File: src/rtl/calc_key_ctrl.sv
// Keypad/entry controller for the LCD calculator: 4x4 key-grid cursor, 16-char
// input string and a left-to-right, one-char-per-cycle expression evaluator.
module calc_key_ctrl #(
  parameter int unsigned MAX_LEN = 16,
  parameter int unsigned RES_W   = 24
) (
  input  logic                   clk_in,
  input  logic                   sys_rst,
  input  logic                   btn_up,
  input  logic                   btn_down,
  input  logic                   btn_left,
  input  logic                   btn_right,
  input  logic                   btn_ok,
  output logic [3:0]             cursor_x,
  output logic [3:0]             cursor_y,
  output logic [MAX_LEN*8-1:0]   disp_str_flat,
  output logic [RES_W-1:0]       result,
  output logic                   calc_done,
  output logic                   busy
);

  localparam int unsigned LEN_W = $clog2(MAX_LEN + 1);
  localparam int unsigned IDX_W = (MAX_LEN > 1) ? $clog2(MAX_LEN) : 1;
  localparam logic [7:0]  BLANK = 8'h20;

  typedef enum logic [1:0] {IDLE, EVAL, DONE} state_t;

  state_t             state;
  logic [1:0]         cx;
  logic [1:0]         cy;
  logic [7:0]         chars [MAX_LEN];
  logic [LEN_W-1:0]   len;
  logic [LEN_W-1:0]   idx;
  logic [RES_W-1:0]   acc;
  logic [RES_W-1:0]   num;
  logic [7:0]         op;

  logic [7:0]         key_c;
  logic               key_is_digit_c;
  logic [7:0]         cur_ch_c;
  logic               cur_is_digit_c;
  logic               full_c;
  logic [LEN_W-1:0]   len_m1_c;

  function automatic logic [RES_W-1:0] apply_op(input logic [7:0] o,
                                                  input logic [RES_W-1:0] a,
                                                  input logic [RES_W-1:0] b);
    case (o)
      "-":     apply_op = a - b;
      "*":     apply_op = a * b;
      default: apply_op = a + b;
    endcase
  endfunction

  // Key legend under the cursor, rows top to bottom
  always_comb begin
    key_c = BLANK;
    case ({cy, cx})
      4'h0: key_c = "1";  4'h1: key_c = "2";  4'h2: key_c = "3";  4'h3: key_c = "+";
      4'h4: key_c = "4";  4'h5: key_c = "5";  4'h6: key_c = "6";  4'h7: key_c = "-";
      4'h8: key_c = "7";  4'h9: key_c = "8";  4'hA: key_c = "9";  4'hB: key_c = "*";
      4'hC: key_c = "C";  4'hD: key_c = "0";  4'hE: key_c = "=";  4'hF: key_c = "B";
      default: key_c = BLANK;
    endcase
  end

  always_comb begin
    key_is_digit_c = (key_c >= "0") && (key_c <= "9");
    cur_ch_c       = chars[idx[IDX_W-1:0]];
    cur_is_digit_c = (cur_ch_c >= "0") && (cur_ch_c <= "9");
    full_c         = (len == LEN_W'(MAX_LEN));
    len_m1_c       = len - LEN_W'(1);
  end

  for (genvar g = 0; g < MAX_LEN; g++) begin : g_flat
    assign disp_str_flat[g*8 +: 8] = chars[g];
  end

  assign cursor_x = {2'b00, cx};
  assign cursor_y = {2'b00, cy};

  always_ff @(posedge clk_in or posedge sys_rst) begin
    if (sys_rst) begin
      state     <= IDLE;
      cx        <= 2'd0;
      cy        <= 2'd0;
      for (int k = 0; k < MAX_LEN; k++) chars[k] <= BLANK;
      len       <= '0;
      idx       <= '0;
      acc       <= '0;
      num       <= '0;
      op        <= "+";
      result    <= '0;
      calc_done <= 1'b0;
      busy      <= 1'b0;
    end else if (state == EVAL) begin
      // Buttons are ignored; consume one character per cycle
      if (idx == len) begin
        result    <= apply_op(op, acc, num);
        busy      <= 1'b0;
        calc_done <= 1'b1;
        state     <= DONE;
      end else begin
        if (cur_is_digit_c) begin
          num <= num * RES_W'(10) + RES_W'(cur_ch_c - 8'h30);
        end else begin
          acc <= apply_op(op, acc, num);
          op  <= cur_ch_c;
          num <= '0;
        end
        idx <= idx + LEN_W'(1);
      end
    end else if (btn_ok) begin
      case (key_c)
        "+", "-", "*": begin
          calc_done <= 1'b0;
          state     <= IDLE;
          if (!full_c) begin
            chars[len[IDX_W-1:0]] <= key_c;
            len <= len + LEN_W'(1);
          end
        end
        "C": begin
          for (int k = 0; k < MAX_LEN; k++) chars[k] <= BLANK;
          len       <= '0;
          result    <= '0;
          calc_done <= 1'b0;
          state     <= IDLE;
        end
        "B": begin
          if (len != '0) begin
            chars[len_m1_c[IDX_W-1:0]] <= BLANK;
            len       <= len_m1_c;
            calc_done <= 1'b0;
            state     <= IDLE;
          end
        end
        "=": begin
          calc_done <= 1'b0;
          busy      <= 1'b1;
          idx       <= '0;
          acc       <= '0;
          num       <= '0;
          op        <= "+";
          state     <= EVAL;
        end
        default: begin
          if (key_is_digit_c) begin
            calc_done <= 1'b0;
            state     <= IDLE;
            // A digit after a result starts a fresh expression
            if (state == DONE) begin
              for (int k = 0; k < MAX_LEN; k++) chars[k] <= BLANK;
              chars[0] <= key_c;
              len      <= LEN_W'(1);
            end else if (!full_c) begin
              chars[len[IDX_W-1:0]] <= key_c;
              len <= len + LEN_W'(1);
            end
          end
        end
      endcase
    end else if (btn_up) begin
      cy <= cy - 2'd1;
    end else if (btn_down) begin
      cy <= cy + 2'd1;
    end else if (btn_left) begin
      cx <= cx - 2'd1;
    end else if (btn_right) begin
      cx <= cx + 2'd1;
    end
  end

endmodule

File: config.mk
export PLATFORM = ihp-sg13g2
export DESIGN_NAME = calc_key_ctrl
export DESIGN_NICKNAME = d
export VERILOG_FILES = /design/src/rtl/calc_key_ctrl.sv
export SDC_FILE = /design/constraint.sdc
export NUM_CORES = 1
export LEC_CHECK = 0
export ABC_AREA = 1
export BUFFER_PORTS_ARGS = -buffer_cell sg13g2_buf_4
export CORE_MARGIN = 20
export CORE_UTILIZATION = 30
export DETAILED_ROUTE_END_ITERATION = 7
export SLEW_MARGIN = 10
export SYNTH_ARGS = -nofsm -noshare
export SYNTH_HDL_FRONTEND = slang
export SYNTH_SLANG_ARGS = --single-unit
File: constraint.sdc
create_clock -name clk_in -period 6.56 [get_ports clk_in]
set_input_delay 0.984 -clock clk_in [delete_from_list [all_inputs] [get_ports clk_in]]
set_output_delay 0.984 -clock clk_in [all_outputs]
set_load 0.01 [all_outputs]
File: ihp-sg13g2_excerpts/config.mk
# Excerpt of ihp-sg13g2/config.mk
# The design's config.mk overrides what is set with ?=.
export DONT_USE_CELLS += \
sg13g2_lgcp_1 \
sg13g2_sighold \
sg13g2_slgcp_1 \
sg13g2_dfrbp_2
export CORE_MARGIN ?= 17.5
export PLACE_DENSITY ?= 0.65
export MIN_ROUTING_LAYER    ?= Metal2
export MAX_ROUTING_LAYER    ?= Metal5
File: ihp-sg13g2_excerpts/tech.lef
# Excerpt of ihp-sg13g2/lef/sg13g2_tech.lef
LAYER Metal1
  TYPE ROUTING ;
  DIRECTION HORIZONTAL ;
  PITCH 0.42 ;
  WIDTH 0.16 ;
END Metal1
LAYER Metal2
  TYPE ROUTING ;
  DIRECTION VERTICAL ;
  PITCH 0.48 ;
  WIDTH 0.20 ;
END Metal2
LAYER Metal3
  TYPE ROUTING ;
  DIRECTION HORIZONTAL ;
  PITCH 0.42 ;
  WIDTH 0.20 ;
END Metal3
LAYER Metal4
  TYPE ROUTING ;
  DIRECTION VERTICAL ;
  PITCH 0.48 ;
  WIDTH 0.20 ;
END Metal4
LAYER Metal5
  TYPE ROUTING ;
  DIRECTION HORIZONTAL ;
  PITCH 0.42 ;
  WIDTH 0.20 ;
END Metal5
# Excerpt of ihp-sg13g2/lef/sg13g2_stdcell.lef
SITE CoreSite
  CLASS CORE ;
  SIZE 0.48 BY 3.78 ;
END CoreSite
File: ihp-sg13g2_excerpts/setRC.tcl
# Excerpt of ihp-sg13g2/setRC.tcl
# kohm/um and pF/um, for estimates until the routed wires are extracted.
set_layer_rc -layer Metal2 -resistance 2.53519E-03 -capacitance 1.69121E-04
set_layer_rc -layer Metal3 -resistance 1.54329E-03 -capacitance 1.82832E-04
set_layer_rc -layer Metal4 -resistance 6.31424E-04 -capacitance 1.66454E-04
set_layer_rc -layer Metal5 -resistance 6.84051E-04 -capacitance 8.57431E-05
set_wire_rc -signal -resistance 2.07259E-03 -capacitance 1.73072E-04
set_wire_rc -clock -resistance 2.48603E-03 -capacitance 1.44812E-04
File: ihp-sg13g2_excerpts/cells.lib
/* Parts of the Liberty data used for synthesis and timing (excerpt, values as in the source). It
   holds, for a selection of cell families, the type with the most instances after synthesis (run
   1). It also covers part of the worst setup path after layout (run 1). Delay tables are given for
   some arcs of that path, cut to the rows and columns near its slews and loads. Of an arc's
   conditions, only those that set its delay on the path are kept. Everything else is left out. */
/* ihp-sg13g2/lib/sg13g2_stdcell_typ_1p20V_25C.lib */
library (sg13g2_stdcell_typ_1p20V_25C) {
  delay_model : table_lookup;
  capacitive_load_unit (1,pf);
  leakage_power_unit : "1pW";
  time_unit : "1ns";
  voltage_unit : "1V";
  nom_temperature : 25;
  nom_voltage : 1.2;
  operating_conditions (sg13g2_stdcell_typ_1p20V_25C) {
    process : 1;
    temperature : 25;
    voltage : 1.2;
  }
  lu_table_template (TIMING_DELAY_7x7ds1) {
    variable_1 : input_net_transition;
    variable_2 : total_output_net_capacitance;
  }
  cell (sg13g2_a21oi_1) {
    area : 9.072;
    pin (Y) {
      direction : "output";
      function : "!((A1*A2)+B1)";
      timing () {
        related_pin : "B1";
        timing_sense : negative_unate;
        timing_type : combinational;
        when : "(A1 * !A2)";
        cell_rise (TIMING_DELAY_7x7ds1) {
          index_1 ("0.0186, 0.0966");
          index_2 ("0.001, 0.0234");
          values ( \
            "0.0442518, 0.177882", \
            "0.0714742, 0.213119" \
          );
        }
      }
    }
    pin (A1) {
      direction : "input";
      capacitance : 0.00301392;
    }
    pin (A2) {
      direction : "input";
      capacitance : 0.00304949;
    }
    pin (B1) {
      direction : "input";
      capacitance : 0.00287829;
    }
  }
  cell (sg13g2_buf_1) {
    area : 7.2576;
    pin (X) {
      direction : "output";
      function : "A";
      timing () {
        related_pin : "A";
        timing_sense : positive_unate;
        timing_type : combinational;
        cell_rise (TIMING_DELAY_7x7ds1) {
          index_1 ("0.0186, 0.0966, 0.174, 0.3294, 0.6408");
          index_2 ("0.0234, 0.039, 0.0648, 0.108, 0.18");
          values ( \
            "0.115315, 0.158891, 0.230819, 0.350969, 0.551218", \
            "0.149228, 0.192875, 0.26469, 0.385024, 0.585176", \
            "0.170779, 0.214343, 0.286279, 0.406452, 0.606907", \
            "0.202704, 0.246186, 0.317797, 0.437829, 0.63809", \
            "0.249008, 0.292117, 0.363637, 0.483223, 0.683356" \
          );
        }
      }
    }
    pin (A) {
      direction : "input";
      capacitance : 0.00226339;
    }
  }
  cell (sg13g2_dfrbpq_1) {
    area : 48.9888;
    pin (Q) {
      direction : "output";
      function : "IQ";
      timing () {
        related_pin : "CLK";
        timing_sense : non_unate;
        timing_type : rising_edge;
        cell_rise (TIMING_DELAY_7x7ds1) {
          index_1 ("0.0186, 0.0966");
          index_2 ("0.001, 0.0234, 0.039");
          values ( \
            "0.156312, 0.221556, 0.264872", \
            "0.193883, 0.259702, 0.303134" \
          );
        }
      }
    }
    pin (CLK) {
      direction : "input";
      capacitance : 0.00276968;
    }
    pin (D) {
      direction : "input";
      capacitance : 0.00141962;
    }
    pin (RESET_B) {
      direction : "input";
      capacitance : 0.00508666;
    }
    ff (IQ,IQN) {
      clear : "RESET_B'";
      clocked_on : "CLK";
      next_state : "D";
    }
  }
  cell (sg13g2_inv_1) {
    area : 5.4432;
    cell_leakage_power : 63.0032;
    pin (Y) {
      direction : "output";
      function : "!(A)";
    }
    pin (A) {
      direction : "input";
      capacitance : 0.00286745;
    }
  }
  cell (sg13g2_nand2_1) {
    area : 7.2576;
    cell_leakage_power : 81.2456;
    pin (Y) {
      direction : "output";
      function : "!(A*B)";
      timing () {
        related_pin : "A";
        timing_sense : negative_unate;
        timing_type : combinational;
        cell_fall (TIMING_DELAY_7x7ds1) {
          index_1 ("0.0186, 0.0966");
          index_2 ("0.001, 0.0234");
          values ( \
            "0.0301493, 0.124142", \
            "0.0529312, 0.165599" \
          );
        }
      }
    }
    pin (A) {
      direction : "input";
      capacitance : 0.00288593;
    }
    pin (B) {
      direction : "input";
      capacitance : 0.00297812;
    }
  }
  cell (sg13g2_nor2_1) {
    area : 7.2576;
    cell_leakage_power : 82.9235;
    pin (Y) {
      direction : "output";
      function : "!(A+B)";
      timing () {
        related_pin : "B";
        timing_sense : negative_unate;
        timing_type : combinational;
        cell_fall (TIMING_DELAY_7x7ds1) {
          index_1 ("0.0966, 0.174, 0.3294");
          index_2 ("0.001, 0.0234, 0.039");
          values ( \
            "0.0431965, 0.119781, 0.157191", \
            "0.0545436, 0.154157, 0.198188", \
            "0.0688692, 0.205559, 0.262306" \
          );
        }
      }
    }
    pin (A) {
      direction : "input";
      capacitance : 0.00304068;
    }
    pin (B) {
      direction : "input";
      capacitance : 0.00291906;
    }
  }
  cell (sg13g2_xor2_1) {
    area : 14.5152;
    pin (X) {
      direction : "output";
      function : "(A^B)";
      timing () {
        related_pin : "B";
        timing_sense : positive_unate;
        timing_type : combinational;
        when : "!A";
        cell_rise (TIMING_DELAY_7x7ds1) {
          index_1 ("0.0966, 0.174");
          index_2 ("0.001, 0.0234");
          values ( \
            "0.106176, 0.236836", \
            "0.127468, 0.258204" \
          );
        }
      }
    }
    pin (A) {
      direction : "input";
      capacitance : 0.00574527;
    }
    pin (B) {
      direction : "input";
      capacitance : 0.00513561;
    }
  }
}
# The excerpt's cells in the synthesized netlist (run 1)
# synth_cell_usage
cell	count	total_area_um2
nand2_1	823	5973.0
inv_1	468	2547.4
nor2_1	362	2627.3
a21oi_1	246	2231.7
dfrbpq_1	225	11022.5
xor2_1	206	2990.1
buf_1	98	711.2
types not in the excerpt (30)	1519	17373.1
total	3947	45476.3

# Worst setup path after layout (run 1), arc by arc
# Extracted parasitics: loads include the wires, and delays are computed at the effective capacitance, not at the whole load.
# layout_launch
path_type	reg2reg
launch_clk_at_ns	0.2801
# layout_path_arcs
cell	arc	edge_in_out	wire_delay_in_ns	input_transition_ns	output_load_pF	arc_delay_ns
dfrbpq_1	CLK -> Q	rise -> rise	0.0000	0.0269	0.0115	0.1908
buf_1	A -> X	rise -> rise	0.0001	0.0558	0.0667	0.2512
buf_1	A -> X	rise -> rise	0.0019	0.2751	0.0512	0.2682
buf_1	A -> X	rise -> rise	0.0018	0.2138	0.0312	0.2004
nand2_1	B -> Y	rise -> fall	0.0001	0.1338	0.0104	0.1143
xnor2_1	B -> Y	fall -> rise	0.0001	0.0840	0.0105	0.1298
nor2_1	B -> Y	rise -> fall	0.0001	0.1183	0.0031	0.0541
a21oi_1	B1 -> Y	fall -> rise	0.0000	0.0353	0.0098	0.1034
xor2_1	B -> X	rise -> rise	0.0001	0.1056	0.0103	0.1629
xnor2_1	B -> Y	rise -> rise	0.0001	0.1143	0.0094	0.1338
xor2_1	B -> X	rise -> rise	0.0001	0.1147	0.0098	0.1628
xnor2_1	B -> Y	rise -> rise	0.0001	0.1077	0.0090	0.1292
(+8 left out)	n/a	n/a	n/a	n/a	n/a	n/a
nand2_1	A -> Y	rise -> fall	0.0000	0.0314	0.0144	0.0919
nor2_1	B -> Y	fall -> rise	0.0001	0.0926	0.0039	0.0759
nand3_1	C -> Y	rise -> fall	0.0000	0.0632	0.0069	0.1081
nand2_2	A -> Y	fall -> rise	0.0000	0.0819	0.0128	0.0575
nand2_2	A -> Y	rise -> fall	0.0002	0.0457	0.0062	0.0472
nand2_2	A -> Y	fall -> rise	0.0000	0.0374	0.0103	0.0394
nand2_2	A -> Y	rise -> fall	0.0001	0.0388	0.0071	0.0472
nand2b_2	B -> Y	fall -> rise	0.0001	0.0378	0.0039	0.0294
nand3_1	A -> Y	rise -> fall	0.0000	0.0281	0.0062	0.0787
nand2_2	A -> Y	fall -> rise	0.0000	0.0834	0.0127	0.0578
nand2_2	A -> Y	rise -> fall	0.0001	0.0496	0.0066	0.0492
nand2_2	A -> Y	fall -> rise	0.0000	0.0883	0.0021	0.0392
# layout_capture
arrival_ns	4.1827
required_ns	6.7117
path_slack_ns	2.5290

==> results of run 1 <==
[worst max-delay path by stage]
stage	start	slack (ns)	cells after the start	endpoint
final	acc[5]	2.53	31	result[22]
after floorplan	sys_rst	1.56	1	acc[0]
after global placement	acc[5]	2.66	32	result[23]
after detailed placement	acc[5]	2.60	32	result[23]
after CTS	num[4]	2.58	39	result[22]
after global routing	acc[5]	2.13	35	result[23]
[kinds of logic after synthesis]
logic type | Yosys count
DFF | 225
AOI/OAI and AO/OA | 583
buffers and inverters | 702
and+or+nand+nor | 1911
other | 1
xor gates and xnor gates | 522
muxes | 3
[state kept, by name, indices dropped and copies added, names as in the netlist]
signal / cells
len: 5
num: 24
calc_done: 1
op: 8
busy: 1
state: 1
cy: 2
acc: 24
result: 24
idx: 5
cx: 2
disp_str_flat: 128
[worst reg2reg max path: cells and delay by family (launching register included)]
family          cells  stage delay (ns)
buf+inv             3             0.72
xor+xnor           12             1.87
flops               1             0.19
compound gates      1             0.10
simple gates       15             1.01
[per-layer routing]
metal | up-vias | GRT usage | routed length, um
Metal3 | 635 | 0.1307 | 51330
Metal5 | - | 0 | 150
Metal1 | 12875 | - | -
Metal4 | 14 | 0.005045 | 5304
Metal2 | 11101 | 0.1727 | 53610
[through the flow]
stage / utilization / std cells / worst slack (ns) / power (mW)
5_1_grt: 0.3223 / 4144 / 2.134 / 7.481
3_5_place_dp: 0.3097 / 4101 / 2.595 / 5.668
3_3_place_gp: 0.3097 / 4101 / 2.664 / 5.636
2_1_floorplan: - / 3950 / 1.560 / 4.675
4_1_cts: 0.3223 / 4144 / 2.578 / 7.073
6_report: 0.3223 / 4144 / 2.529 / 7.073
[power by group through the flow]
stage,combinational (mW),sequential [mW],clock (mW)
5_1_grt,3.21,2.81,1.46
3_5_place_dp,2.89,2.78,0
3_3_place_gp,2.85,2.78,0
4_1_cts,2.90,2.77,1.41
6_report,2.90,2.76,1.41
2_1_floorplan,2.01,2.66,0
[cells in the mapped netlist, types with 15 or more instances]
library cell  instances
a21o_1               38
a21oi_1             246
a22oi_1              42
and2_1               52
buf_1                98
buf_16               15
buf_2                33
buf_4                36
buf_8                29
dfrbpq_1            225
inv_1               468
nand2_1             823
nand2_2             113
nand2b_1             97
nand3_1             265
nand3b_1             15
nand4_1              21
nor2_1              362
nor2b_1              94
nor3_1               24
o21ai_1             241
or2_1                17
xnor2_1             316
xor2_1              206
[area by class of cell]
| type | instances | area (um2) | area share |
|---|---|---|---|
| clock buffers | 42 | 1883 | 0.03898 |
| repair buffers | 362 | 3818 | 0.07901 |
| inverters | 491 | 2776 | 0.05746 |
| tie cells | 4 | 29.03 | 0.0006009 |
| clock inverters | 1 | 10.89 | 0.0002253 |
| flip-flops and latches | 225 | 11020 | 0.2281 |
| multi-input cells | 3019 | 28770 | 0.5956 |
==> run_results.csv, run 1 <==
group,metric,value,unit
timing,final.setup.tns,0,ns
global_route,antenna_found_initial,0,
timing,skew,0.01746,ns
timing,relSlewSlack,0.7201,
power,p_clk_frac,0.199,
die,coreArea,149900,um2
global_route,grt_max_degree,9,
detailed_routing,drc,0,
clocking,cts_num_sinks,225,
synthesis,synthDistinctLibCells,37,
run_status,status,"finished clean",
setup_path,startpoint_type,"register",
die,tap_cells,0,
detailed_routing,via_count,24625,
synthesis,synth_warnings,1,
clocking,cts-root-buf,"buf_16",
global_route,grt.total_usage,0.07606,
place,io_buffers,164,
clocking,clockBufferDepth,3,
timing,layout_min_cycle_time,4.031,ns
timing,final_max_slew_viol_count,0,
detailed_routing,viasPerCell,5.942,
timing,period_share,0.6145,
clocking,cts_hold_buf,0,
cells_and_area,final_cell_mix,"nand2_1, inv_1, nor2_1, xnor2_1, nand3_1",
cells_and_area,layout-drive-gt1-share,0.08808,
worst_hold_path,worstHoldEndpoint,"disp_str_flat[39]",
synthesis,synth.area.mux_share,0.001197,
global_route,gr-total-overflow,0,
power,switching_share,0.3696,
synthesis,synthXorXnorAreaFrac,0.1666,
timing,rsz0062_at_grt,"false",
cells_and_area,final_nets,4148,
synthesis,synthTopCellsByArea,"dfrbpq_1, nand2_1, xnor2_1",
setup_path,reg2reg_depth,31,
global_route,grt_pass1_wl,165.9,mm
power,internal_power,4.453,mW
synthesis,ys_seq_elements,225,
setup_path,cp_top_family,"XOR/XNOR gates",
synthesis,yosys.area.top_type,"dfrbpq_1",
synthesis,synth_cells,3947,
synthesis,synthFlopType,"dfrbpq_1",
clocking,cts_resized,0,
clocking,cts_setup_buffers,0,
clocking,ctsHtreeMaxLevel,3,
die,die_y,429.4,um
setup_path,crit_fanout,8,
cells_and_area,nFillCells,10242,
cells_and_area,diodes,0,
cells_and_area,area_growth,6.236,%
detailed_routing,ant_nets,0,
timing,finalSetupViolCount,0,
setup_path,cp_data_arrival_time,4.18,ns
setup_path,worstReg2RegStart,"acc[5]",
cells_and_area,final_common_cell,"nand2_1",
synthesis,avgSynthCellArea,11.52,um2
detailed_routing,drtIter0Drc,1207,
power,pwr_density_cell,146.4,nW/um2
place,post_dp_cell_area,46420,um2
place,dp_hpwl,92.84,mm
die,dieWidth,429.4,um
clocking,clk_latency,0.28,ns
synthesis,ys_seq_area_frac,0.2424,
synthesis,synthSimpleGateAreaFrac,0.3420,
place,gp_congestion,0.5686,
synthesis,synth_area,45480,um2
flow_run,drv_cap,0,
cells_and_area,stdcell_area,48310,um2
clocking,cts_tree,"built",
clocking,cts_made_buffers,38,
global_route,first_global_vias,24179,
die,die_area,184300,um2
clocking,cts.clk_slew.worst_paths,0.03,ns
timing,whs,0.2880,ns
detailed_routing,firstDrtPassIters,5,
synthesis,synth_top_area_share,0.2424,
power,comb_power_share,0.411,
setup_path,crit_slowest_cell,"buf_1",
die,pin_count,169,
die,num_rows,102,
power,peakVddDrop,0.006082,V
setup_path,critPathBufInv,3,
setup_path,r2r-end,"result[22]",
synthesis,synth-compound-area-share,0.1229,
setup_path,critPathRequiredTime,6.71,ns
timing,final_hold_viol_count,0,
timing,tightest_slew,0.7019,ns
synthesis,synth_comb_area_leader,"simple AND/OR/NAND/NOR gates",
setup_path,slowest_delay,0.27,ns
timing,fanout_violations,0,
worst_hold_path,hold_class,"reg2reg",
power,pwr-share-seq,0.391,
setup_path,crit_type,"reg2reg",
power,leakagePower,6535,nW
worst_hold_path,min_from,"disp_str_flat[39]",
power,p_switching,2.614,mW
setup_path,rrSetupSlack,2.53,ns
die,initial_core_util,0.3034,
timing,fmax,248.1,MHz
worst_hold_path,min_path_cells,1,
detailed_routing,finalWirelength,110.4,mm
setup_path,endpoint_kind,"register",
detailed_routing,drt-wirelength-per-cell,26.64,um
(Power assumes the default switching activity.)
==> run 2, diff against run 1 <==
clock period = 3.65 ns   (was 6.56 ns; I/O delays follow)
==> run_results.csv, run 2 (same netlist as run 1, synthesis figures left out) <==
group,metric,value,unit
power,pwr_density_cell,256.4,nW/um2
detailed_routing,wl_metal3,51.76,mm
setup_path,critPathRequiredTime,3.78,ns
detailed_routing,viasPerCell,5.864,
worst_hold_path,hold_class,"reg2reg",
place,post_dp_cell_area,47230,um2
power,peakVddDrop,0.01562,V
timing,final.setup.tns,0,ns
cells_and_area,final_cell_mix,"nand2_1, inv_1, nor2_1, buf_1, xnor2_1",
clocking,cts-root-buf,"buf_16",
run_status,status,"finished clean",
detailed_routing,drtIter0Drc,1335,
clocking,cts_num_sinks,225,
setup_path,endpoint_kind,"register",
cells_and_area,nFillCells,10105,
timing,final_max_slew_viol_count,0,
setup_path,cp_data_arrival_time,3.74,ns
place,place_ws,-0.06062,ns
setup_path,critPathBufInv,26,
cells_and_area,stdcell_area,50940,um2
timing,fanout_violations,0,
cells_and_area,diodes,0,
setup_path,startpoint_type,"register",
cells_and_area,area_growth,12.02,%
timing,period_share,0.9895,
timing,layout_min_cycle_time,3.612,ns
timing,rsz0062_at_grt,"true",
die,num_rows,102,
die,die_y,429.4,um
cells_and_area,layout-drive-gt1-share,0.1238,
die,coreArea,149900,um2
global_route,antenna_found_initial,1,
timing,final_hold_viol_count,0,
cells_and_area,final_common_cell,"nand2_1",
die,die_area,184300,um2
timing,skew,0.009585,ns
place,gp_congestion,0.5656,
global_route,grt_pass1_wl,166.1,mm
flow_run,drv_cap,0,
detailed_routing,drt-metal2-wl,55.31,mm
global_route,gr-total-overflow,0,
place,io_buffers,164,
setup_path,slowest_delay,0.27,ns
clocking,clk_latency,0.28,ns
timing,setup_ws,0.03817,ns
clocking,clockBufferDepth,3,
setup_path,crit_top_cell,"buf_1",
detailed_routing,via_count,25678,
timing,relSlewSlack,0.7605,
die,pin_count,169,
detailed_routing,finalWirelength,113.7,mm
timing,fmax,276.9,MHz
die,dieWidth,429.4,um
detailed_routing,ant_nets,0,
detailed_routing,wl_metal4,6.052,mm
cells_and_area,postLayoutCoreUtil,0.3398,
die,tap_cells,0,
clocking,cts_tree,"built",
clocking,cts.clk_slew.worst_paths,0.02,ns
timing,tightest_slew,0.6005,ns
cells_and_area,largest_reg_flops,128,
setup_path,crit_slowest_cell,"dfrbpq_2",
place,dp_hpwl,94.36,mm
detailed_routing,drt-wirelength-per-cell,25.97,um
place,dp.cells,4183,
power,leakagePower,6410,nW
setup_path,cp_top_family,"buffers and inverters",
setup_path,crit_fanout,8,
timing,finalSetupViolCount,0,
global_route,grt_max_degree,9,
global_route,first_global_vias,24249,
global_route,grt.total_usage,0.07631,
cells_and_area,fin_cells,4379,
clocking,cts_made_buffers,38,
detailed_routing,drc,0,
clocking,ctsHtreeMaxLevel,3,
cells_and_area,final_nets,4383,
detailed_routing,firstDrtPassIters,5,
die,initial_core_util,0.3034,
setup_path,crit_type,"reg2reg",
run 2: worst paths after layout:
kind	startpoint	end	slack, ns	cells past startpoint
max in group asynchronous	sys_rst	acc[16]	2.13	6
max reg2reg	num[1]	result[4]	0.04	39
min reg2reg	disp_str_flat[95]	disp_str_flat[95]	0.29	2
min	disp_str_flat[95]	disp_str_flat[95]	0.29	2
min in group asynchronous	sys_rst	disp_str_flat[113]	0.72	3
max	num[1]	result[4]	0.04	39
run 2: cell type report:
type / count / area (um2) / share of cell area
inverters: 491 / 2783 / 0.05464
tie cells: 4 / 29.03 / 0.0005699
multi-input cells: 3019 / 29040 / 0.5700
flip-flops and latches: 225 / 11060 / 0.2172
repair buffers: 597 / 6118 / 0.1201
clock buffers: 42 / 1905 / 0.03740
clock inverters: 1 / 5.443 / 0.0001068
run 2: timing repair:
item                                   4_1_cts  5_1_grt
pin swaps                                    4      150
hold buffers                                 0        0
setup buffers                                2      151
endpoints found under the hold margin        0        0
gates resized for setup                     13      139
setup endpoints to repair                    8       21
run 2: report_power, final:
group	switching (mW)	internal, mW	total (mW)
combinational	3.35	2.19	5.54
clock	0.844	1.67	2.52
sequential	0.578	4.42	5.00
total	4.77	8.28	13.1
run 2: through the flow:
step / hold WS (ns) / total power [mW]
2_1_floorplan: 0.2676 / 8.376
3_3_place_gp: 0.2832 / 10.24
3_5_place_dp: 0.2849 / 10.29
4_1_cts: 0.2915 / 12.84
5_1_grt: 0.2972 / 13.82
6_report: 0.2866 / 13.06
run 2: worst reg2reg max path: cells and delay by family, from the launching register on:
kind | cells | stage delay [ns]
buffers and inverters | 26 | 1.80
and+or+nand+nor | 6 | 0.49
AOI/OAI and AO/OA | 4 | 0.49
xor gates and xnor gates | 3 | 0.41
DFF | 1 | 0.27
run 2: layer usage:
metal   vias up  track usage  share of wire
Metal5        -     0.001102         0.0054
Metal4       18     0.003190          0.053
Metal3      837       0.1298           0.46
Metal2    11473       0.1753           0.49
Metal1    13350            -              -
